--- config.mk ---
export PLATFORM = asap7
export DESIGN_NAME = ct_pt_add_sched_flat
export DESIGN_NICKNAME = d
export VERILOG_FILES = /design/src/rtl/ct_pt_add_sched_if.sv /design/src/rtl/ct_pt_add_sched.sv /design/src/flat_wrapper.sv
export SDC_FILE = /design/constraint.sdc
export NUM_CORES = 1
export LEC_CHECK = 0
export ABC_AREA = 0
export BUFFER_PORTS_ARGS = -buffer_cell BUFx2_ASAP7_75t_R
export CORE_MARGIN = 1
export CORE_UTILIZATION = 24
export CORNER = WC
export CTS_CLUSTER_SIZE = 28
export DETAILED_ROUTE_END_ITERATION = 10
export PLACE_DENSITY_LB_ADDON = 0.15
export SYNTH_ARGS = -nofsm -noshare
export SYNTH_HDL_FRONTEND = slang
export SYNTH_SLANG_ARGS = --single-unit
--- constraint.sdc ---
# times in ps, capacitances in fF
create_clock -name clk -period 570 [get_ports clk]
set_input_delay 28.5 -clock clk [delete_from_list [all_inputs] [get_ports clk]]
set_output_delay 28.5 -clock clk [all_outputs]
set_load 5 [all_outputs]
--- src/rtl/ct_pt_add_sched_if.sv ---
// rtl/ct_pt_add_sched_if.sv - requester, datapath and result signals of the ct_pt_add scheduler
interface ct_pt_add_sched_if #(
    parameter int NUM_REQ = 4,
    parameter int ID_W    = 2,
    parameter int CT_W    = 64,
    parameter int PT_W    = 32
);
    logic [NUM_REQ-1:0]           req_valid;
    logic [NUM_REQ-1:0]           req_ready;
    logic [NUM_REQ-1:0][CT_W-1:0] req_ct;
    logic [NUM_REQ-1:0][PT_W-1:0] req_pt;
    logic [CT_W-1:0]              dp_ct;
    logic [PT_W-1:0]              dp_pt;
    logic [CT_W-1:0]              dp_res;
    logic                         res_valid;
    logic                         res_ready;
    logic [CT_W-1:0]              res_ct;
    logic [ID_W-1:0]              res_id;

    modport slave (
        input  req_valid, req_ct, req_pt, dp_res, res_ready,
        output req_ready, dp_ct, dp_pt, res_valid, res_ct, res_id
    );

    modport master (
        output req_valid, req_ct, req_pt, dp_res, res_ready,
        input  req_ready, dp_ct, dp_pt, res_valid, res_ct, res_id
    );
endinterface

--- src/rtl/ct_pt_add_sched.sv ---
// rtl/ct_pt_add_sched.sv - round-robin scheduler sharing one ct_pt_add datapath among requesters
module ct_pt_add_sched #(
    parameter int NUM_REQ = 4,
    parameter int ID_W    = 2,
    parameter int DP_LAT  = 1,
    parameter int CT_W    = 64,
    parameter int PT_W    = 32
) (
    input  logic                clk,
    input  logic                reset,
    ct_pt_add_sched_if.slave    bus,
    output logic                busy,
    output logic [31:0]         op_count
);
    localparam int CNT_W = (DP_LAT > 1) ? $clog2(DP_LAT) : 1;

    typedef enum logic [1:0] {IDLE, EXEC, DONE} state_t;

    state_t           state;
    logic [ID_W-1:0]  last_grant;
    logic [ID_W-1:0]  grant;
    logic             grant_found;
    logic [CNT_W-1:0] cnt;

    function automatic logic [ID_W-1:0] rr_idx(input logic [ID_W-1:0] base, input int k);
        return ID_W'((int'(base) + 1 + k) % NUM_REQ);
    endfunction

    // First valid requester after the previous winner; the scan wraps modulo NUM_REQ.
    always_comb begin
        grant_found = 1'b0;
        grant       = '0;
        for (int k = 0; k < NUM_REQ; k++) begin
            if (!grant_found && bus.req_valid[rr_idx(last_grant, k)]) begin
                grant_found = 1'b1;
                grant       = rr_idx(last_grant, k);
            end
        end
    end

    always_comb begin
        bus.req_ready = '0;
        if (state == IDLE && grant_found) begin
            bus.req_ready[grant] = 1'b1;
        end
    end

    always_ff @(posedge clk) begin
        if (reset) begin
            state         <= IDLE;
            last_grant    <= ID_W'(NUM_REQ - 1);
            cnt           <= '0;
            bus.dp_ct     <= '0;
            bus.dp_pt     <= '0;
            bus.res_ct    <= '0;
            bus.res_id    <= '0;
            bus.res_valid <= 1'b0;
            busy          <= 1'b0;
            op_count      <= '0;
        end else begin
            case (state)
                IDLE: begin
                    if (grant_found) begin
                        bus.dp_ct  <= bus.req_ct[grant];
                        bus.dp_pt  <= bus.req_pt[grant];
                        bus.res_id <= grant;
                        last_grant <= grant;
                        cnt        <= CNT_W'(DP_LAT - 1);
                        busy       <= 1'b1;
                        state      <= EXEC;
                    end
                end
                EXEC: begin
                    if (cnt == '0) begin
                        bus.res_ct    <= bus.dp_res;
                        bus.res_valid <= 1'b1;
                        state         <= DONE;
                    end else begin
                        cnt <= cnt - 1'b1;
                    end
                end
                DONE: begin
                    // Returning to IDLE first keeps the grant out of the hand-off cycle.
                    if (bus.res_ready) begin
                        op_count      <= op_count + 32'd1;
                        bus.res_valid <= 1'b0;
                        busy          <= 1'b0;
                        state         <= IDLE;
                    end
                end
                default: state <= IDLE;
            endcase
        end
    end
endmodule

--- src/flat_wrapper.sv ---
// flat-port wrapper written by rule: the top's interface ports become plain ports
module ct_pt_add_sched_flat 
#(
    parameter int NUM_REQ = 4,
    parameter int ID_W    = 2,
    parameter int DP_LAT  = 1,
    parameter int CT_W    = 64,
    parameter int PT_W    = 32
)
  (clk, reset, busy, op_count, bus_req_valid, bus_req_ct, bus_req_pt, bus_dp_res, bus_res_ready, bus_req_ready, bus_dp_ct, bus_dp_pt, bus_res_valid, bus_res_ct, bus_res_id);
  ct_pt_add_sched_if #(.NUM_REQ(NUM_REQ), .ID_W(ID_W), .CT_W(CT_W), .PT_W(PT_W)) bus_i ();
  input  logic clk;
  input  logic reset;
  output logic busy;
  output logic [31:0] op_count;
  input wire logic [$bits(bus_i.req_valid)-1:0] bus_req_valid;
  input wire logic [$bits(bus_i.req_ct)-1:0] bus_req_ct;
  input wire logic [$bits(bus_i.req_pt)-1:0] bus_req_pt;
  input wire logic [$bits(bus_i.dp_res)-1:0] bus_dp_res;
  input wire logic [$bits(bus_i.res_ready)-1:0] bus_res_ready;
  output wire logic [$bits(bus_i.req_ready)-1:0] bus_req_ready;
  output wire logic [$bits(bus_i.dp_ct)-1:0] bus_dp_ct;
  output wire logic [$bits(bus_i.dp_pt)-1:0] bus_dp_pt;
  output wire logic [$bits(bus_i.res_valid)-1:0] bus_res_valid;
  output wire logic [$bits(bus_i.res_ct)-1:0] bus_res_ct;
  output wire logic [$bits(bus_i.res_id)-1:0] bus_res_id;
  assign bus_i.req_valid = bus_req_valid;
  assign bus_i.req_ct = bus_req_ct;
  assign bus_i.req_pt = bus_req_pt;
  assign bus_i.dp_res = bus_dp_res;
  assign bus_i.res_ready = bus_res_ready;
  assign bus_req_ready = bus_i.req_ready;
  assign bus_dp_ct = bus_i.dp_ct;
  assign bus_dp_pt = bus_i.dp_pt;
  assign bus_res_valid = bus_i.res_valid;
  assign bus_res_ct = bus_i.res_ct;
  assign bus_res_id = bus_i.res_id;
  ct_pt_add_sched #(.NUM_REQ(NUM_REQ), .ID_W(ID_W), .DP_LAT(DP_LAT), .CT_W(CT_W), .PT_W(PT_W)) u_core (.clk(clk), .reset(reset), .bus(bus_i), .busy(busy), .op_count(op_count));
endmodule
==> flow_summary.ini, run 1 <==
[setup_path]
arrival_ps = 524
crit_type = reg -> out
cp.required_ps = 542
crit_buf_inv = 2
crit_path_top_delay_cell = DFFHQNx1
startpoint = u_core.last_grant[0]
startpoint_type = register
max_stage_delay_ps = 103
crit_chain = BUFx2 > AND3x1 > OR2x2 > OR2x6 > AND3x1 > BUFx2
reg2reg_from = u_core.last_grant[0]
cp_top_family = simple AND/OR/NAND/NOR gates
end_kind = primary output
crit_fanout = 30

[floorplan]
die_w_um = 28.97
coreArea_um2 = 718.8
initial_core_util_pct = 24.28
ios = 655
die_area_um2 = 839.1
placementRows = 99
die_y_um = 28.97

[clocking]
cts_made_buffers = 17
htree_levels = 4
clock_latency_ps = 128
root_buffer = BUFx8
clkTransAtPathRegs_ps = 25
cts_buffer_depth = 2
cts_tree = built
clock_sinks = 200

[global_route]
grt_pass1_wl_um = 10040
grt-ovfl-total = 0
grt_pass1_vias = 17450
grt_max_degree = 69
grtUsageTotal_pct = 9.759

[timing]
rsz0062_at_grt = true
worstMarginPinSlew_ps = 231.0
whs_ps = 5.061
setup_violations = 0
finalCritPeriodShare_pct = 96.87
skew_ps = 18.36
final_hold_viol_count = 0
maxSlewViolCount = 0
setup_tns_ps = 0
post-route-min-period_ps = 552.2
slew_headroom_pct = 27.82
max_freq_ghz = 1.811

[routing]
via_count = 18737
vias_per_cell = 6.873
drt_iter0_drc = 531
antenna_left = 0
routed_wl_um = 7159
drc = 0
first_pass_iters = 4
wl_per_cell_um = 2.626

[layout]
regArea_um2 = 58.35
syn2layout_area_growth_pct = 51.89
antenna_cells = 0
multi_input_area_um2 = 89.10
filler_cell_count = 3693
final_area_um2 = 265.1
fin_nets = 2920
drive_gt1_share_pct = 67.92
fin_util_pct = 36.88

[hold_path]
hp-class = in -> reg
min-delay-start = bus_req_ct[245]

[synthesis]
ys.warnings.count = 1
ys.flop_type = DFFHQNx1
yosysUniqueCellTypes = 32
async_reset_ff_share_pct = 0
synth_area_per_cell_um2 = 0.1220
yosysTopAreaCellShare_pct = 33.41
synth_top_cell_by_area = DFFHQNx1
synth.area.top_cells = DFFHQNx1 33%, OA211x2 11%, BUFx2 8.4%, AO21x1 7.6%, AO222x2 6.7%
yosysSeqAreaShare_pct = 33.41
syn_area_um2 = 174.6
syn-num-nets = 1886
synth-seq-cells = 200
postSynthCellCount = 1431

[place]
io_buffers = 654
dpl.hpwl_um = 5264
place_area_um2 = 215.2
globalplace.congestion = 0.5681

[power]
leakage_nw = 3380
vdd_drop_max_uv = 2278
p_per_area_nw_per_um2 = 5000

[outcome]
status = finished clean

[flow_run]
maxCapViolCount = 0
[what timing repair did]
action,4_1_cts,5_1_grt
resized for setup,6,4
hold buffers,436,110
hold endpoints to repair,170,102
pin swaps,2,1
setup buffers,5,6
cloned,0,1
setup endpoints to repair,4,20
[layout by cell type, fill, tap and decap left out, types with 4 or more instances in the layout]
cell and n:
OAI21x1 16, BUFx5 4, XNOR2x2 10, AO221x1 68, BUFx3 13, OA21x2 14
AO32x1 54, AND3x1 17, DFFHQNx1 199, INVx1 201, OR3x1 27, XNOR2x1 5
AO21x1 151, OR4x1 11, BUFx2 1230, AND2x2 122, AOI21x1 8, OR5x1 8
BUFx6f 9, AO222x2 67, NAND2x1 5, NOR2x1 4, BUFx16f 16, AO22x1 17
OA211x2 161, OR2x2 6
[kinds of logic (layout without fill, tap and decap cells)]
family / count (synthesis) / count (layout) / share of synthesized area (%)
AO/OA/AOI/OAI: 560 / 560 / 38.40
buffers and inverters: 445 / 1491 / 15.85
flip-flops: 200 / 200 / 33.41
XOR/XNOR: 15 / 15 / 1.420
AND/OR/NAND/NOR: 211 / 212 / 10.93
[cells in the mapped netlist (2+ instances only)]
library cell	n
INVx1	203
BUFx3	31
OAI21x1	16
AO21x1	152
XNOR2x1	5
OR2x2	7
NOR2x1	5
AND2x2	124
OR4x1	11
DFFHQNx1	200
AO22x1	17
OR5x1	8
AOI211x1	2
BUFx2	200
XNOR2x2	10
OA211x2	161
BUFx6f	7
BUFx4f	4
AO221x1	68
AND3x1	17
AO222x2	67
OA21x2	14
OR3x1	28
NAND2x1	6
AO32x1	54
AOI21x1	8
[final timing paths]
path	to	slack, ps	cells past startpoint
setup / recovery	bus_req_ready[0]	18	6
hold / removal	u_core.bus.dp_ct[53]	5	4
setup reg to reg	u_core.bus.dp_ct[41]	20	9
hold reg to reg	u_core.bus.res_valid	92	1
[cell type report]
class                   instances  share of cell area [%]
inverters                     203                   3.371
multi-input cells             787                   33.61
well taps                     248                   2.728
clock buffers                  23                   2.436
clock inverters                 9                  0.8579
repair buffers               1256                   34.99
flip-flops and latches        200                   22.01
[tightest hold or removal path, stage by stage]
cell and delay, ps:
BUFx2 23, AO221x1 38, AO32x1 37, BUFx2 27
[state kept, by name, summed over array words and instances, names as in the netlist]
register	cells
u_core.bus.dp_ct	64
u_core.bus.res_ct	64
u_core.bus.dp_pt	32
u_core.op_count	32
u_core.bus.res_id	2
u_core.last_grant	2
u_core.state	2
u_core.bus.res_valid	1
u_core.busy	1
[per-layer routing]
layer | vias to the layer above | track usage (%) | wire length [µm] | share of wire [%]
M1 | 7199 | - | - | -
M2 | 9847 | 20.14 | 2587 | 36
M3 | 1330 | 17.62 | 3099 | 43
M4 | 355 | 6.684 | 1036 | 14
M5 | 4 | 3.960 | 434 | 6.1
M6 | 2 | 0 | 1 | 0.014
M7 | - | 0 | 0 | 0
[power breakdown]
group / total (W) / internal [W] / switching [W]
Sequential: 0.000414 / 0.000401 / 0.0000122
Clock: 0.000354 / 0.000201 / 0.000153
Combinational: 0.000558 / 0.000276 / 0.000279
Total: 0.00133 / 0.000878 / 0.000445
[stage by stage]
stage               power (W)  std cells  setup slack [ps]
finish               0.001326       2726             17.83
detailed placement  0.0009002       2137             58.78
global route         0.001369       2726            -4.696
CTS                  0.001317       2610             1.661
global placement    0.0008995       2137             70.50
floorplan           0.0007959       1431             110.6
Power figures use the tool's default switching activity.
==> inputs of run 2 (changes only) <==
--- a/config.mk
+++ b/config.mk
@@ -7,11 +7,12 @@
 export LEC_CHECK = 0
 export ABC_AREA = 0
 export BUFFER_PORTS_ARGS = -buffer_cell BUFx2_ASAP7_75t_R
-export CORE_MARGIN = 1
-export CORE_UTILIZATION = 24
+export CORE_AREA = 1 1 21.2 21.4
 export CORNER = WC
 export CTS_CLUSTER_SIZE = 28
 export DETAILED_ROUTE_END_ITERATION = 10
+export DIE_AREA = 0 0 22.2 22.4
+export GPL_ROUTABILITY_DRIVEN = 1
 export PLACE_DENSITY_LB_ADDON = 0.15
 export SYNTH_ARGS = -nofsm -noshare
 export SYNTH_HDL_FRONTEND = slang
==> run 2 against run 1 <==
Compared with the run above:
- setup slack lost 10 ps
- core utilization rose by 29 points
- design area up 2.1%
- critical path depth up 3
- die area decreased by 41%
- critical endpoint is now u_core.bus.dp_ct[63]
- fmax fell by 1.9%
- wire length is 6.1% lower
- register-to-register slack worse by 13 ps
- combinational power grew 6.8%
- first-iteration DRC count rose by 27%
- total power is 4.0% lower
- critical path type is now reg -> reg
- clock skew down 10 ps
==> flow_summary.ini, run 2 (synthesis results as in run 1) <==
[outcome]
status = finished clean

[floorplan]
die_area_um2 = 497.3
initial_core_util_pct = 42.80
placementRows = 75
coreArea_um2 = 407.9
die_y_um = 22.40
die_w_um = 22.20
ios = 655

[layout]
fin_nets = 3076
antenna_cells = 0
top_regs = u_core.bus.dp_ct (64), u_core.bus.res_ct (64)
final_cell_mix = 1384 x BUFx2, 201 x INVx1, 199 x DFFHQNx1
syn2layout_area_growth_pct = 55.10
final_area_um2 = 270.7
final_common_cell = BUFx2
drive_gt1_share_pct = 69.73
fin_util_pct = 66.38
instances_no_fill = 2783

[setup_path]
crit_buf_inv = 4
arrival_ps = 687
crit_fanout = 69
startpoint_type = register
crit_chain = NAND2x2 > OA211x2 > BUFx6f > BUFx2 > BUFx6f > OA211x2 > AO21x1 > AO222x2 > BUFx2
cp_top_family = compound AO/OA/AOI/OAI gates
crit_type = reg -> reg
cp.required_ps = 694
end_kind = register
max_stage_delay_ps = 104
crit_path_top_delay_cell = DFFHQNx1

[clocking]
cts_made_buffers = 17
clkTransAtPathRegs_ps = 27
clock_latency_ps = 132
clock_sinks = 200
htree_levels = 4
cts_tree = built
root_buffer = BUFx4
cts_buffer_depth = 2

[routing]
antenna_left = 0
wl_m2_um = 2058
routed_wl_um = 6720
first_pass_iters = 6
via_count = 19889
drc = 0
drt_iter0_drc = 673
wl_m3_um = 3027
vias_per_cell = 7.147
wl_m4_um = 1136
wl_per_cell_um = 2.415

[power]
leakage_nw = 3494
p_per_area_nw_per_um2 = 4701
vdd_drop_max_uv = 2223

[flow_run]
maxCapViolCount = 0

[timing]
rsz0062_at_grt = false
finalCritPeriodShare_pct = 98.71
skew_ps = 8.110
setup_violations = 0
slew_headroom_pct = 17.01
final_hold_viol_count = 0
max_freq_ghz = 1.777
maxSlewViolCount = 0
worstMarginPinSlew_ps = 265.6
post-route-min-period_ps = 562.6
setup_tns_ps = 0

[global_route]
grt_max_degree = 117
grtUsageTotal_pct = 14.78
grt_pass1_wl_um = 9263
grt-ovfl-total = 0
grt_pass1_vias = 17066

[place]
io_buffers = 654
placed_cells_incl_taps = 2029
globalplace.congestion = 0.6211
dpl.hpwl_um = 4532
place_area_um2 = 211.6

[hold_path]
hp-class = in -> reg
run 2: cell count changes in the layout (fill, tap and decap cells not counted), sizes merged:
cell and delta:
CKINVDC -3, OR2 +1, INV +6, BUF +151
run 2: path summary, 6_finish.rpt:
path | start | slack, ps | end | cells after the start
worst max-delay path | u_core.last_grant[0] | 7 | u_core.bus.dp_ct[63] | 9
worst min-delay path | bus_req_valid[2] | 15 | u_core.last_grant[1] | 4
worst max register to register | u_core.last_grant[0] | 7 | u_core.bus.dp_ct[63] | 9
worst min register to register | u_core.bus.res_valid | 87 | u_core.bus.res_valid | 1
run 2: where the power goes:
group / switching [W] / internal (W)
combinational: 0.000289 / 0.000304
clock: 0.000136 / 0.000128
sequential: 0.0000129 / 0.000400
total: 0.000437 / 0.000832
run 2: repair_timing:
item	in CTS	in global routing
setup endpoints to repair	4	40
hold endpoints to repair	172	96
setup buffers	6	11
hold buffers	416	287
cloned	0	5
pin swaps	1	3
gates resized for setup	7	4
run 2: area by class of cell:
class                      count  area, µm²
clock buffer                  19      4.010
clock inverter                12      1.837
fill                        2167      137.1
inverter                     203      8.938
multi-input combinational    788      89.11
sequential                   200      58.33
tap                          150      4.374
timing repair buffer        1411      104.1
run 2: tightest hold or removal path: cells and delay by family:
family / cells / cell delay, ps
and+or+nand+nor: 2 / 62
AOI/OAI and AO/OA: 1 / 46
buffers and inverters: 1 / 29
run 2: stage by stage:
stage	worst slack (ps)	power, W	hold slack (ps)
after floorplan	110.6	0.0007959	46.41
after global placement	81.15	0.0008886	76.95
after detailed placement	75.22	0.0008904	78.14
after CTS	1.203	0.001209	-41.98
after global routing	3.324	0.001307	7.322
final	7.351	0.001273	15.43
run 2: routing by layer:
metal  track usage [%]  vias to the layer above  share of wire, %
M1                   -                     7515                 -
M2               29.85                    10065                31
M3               26.78                     1850                45
M4               9.282                      449                17
M7                   0                        -                 0
M6                   0                        0                 0
M5               7.525                       10               7.4
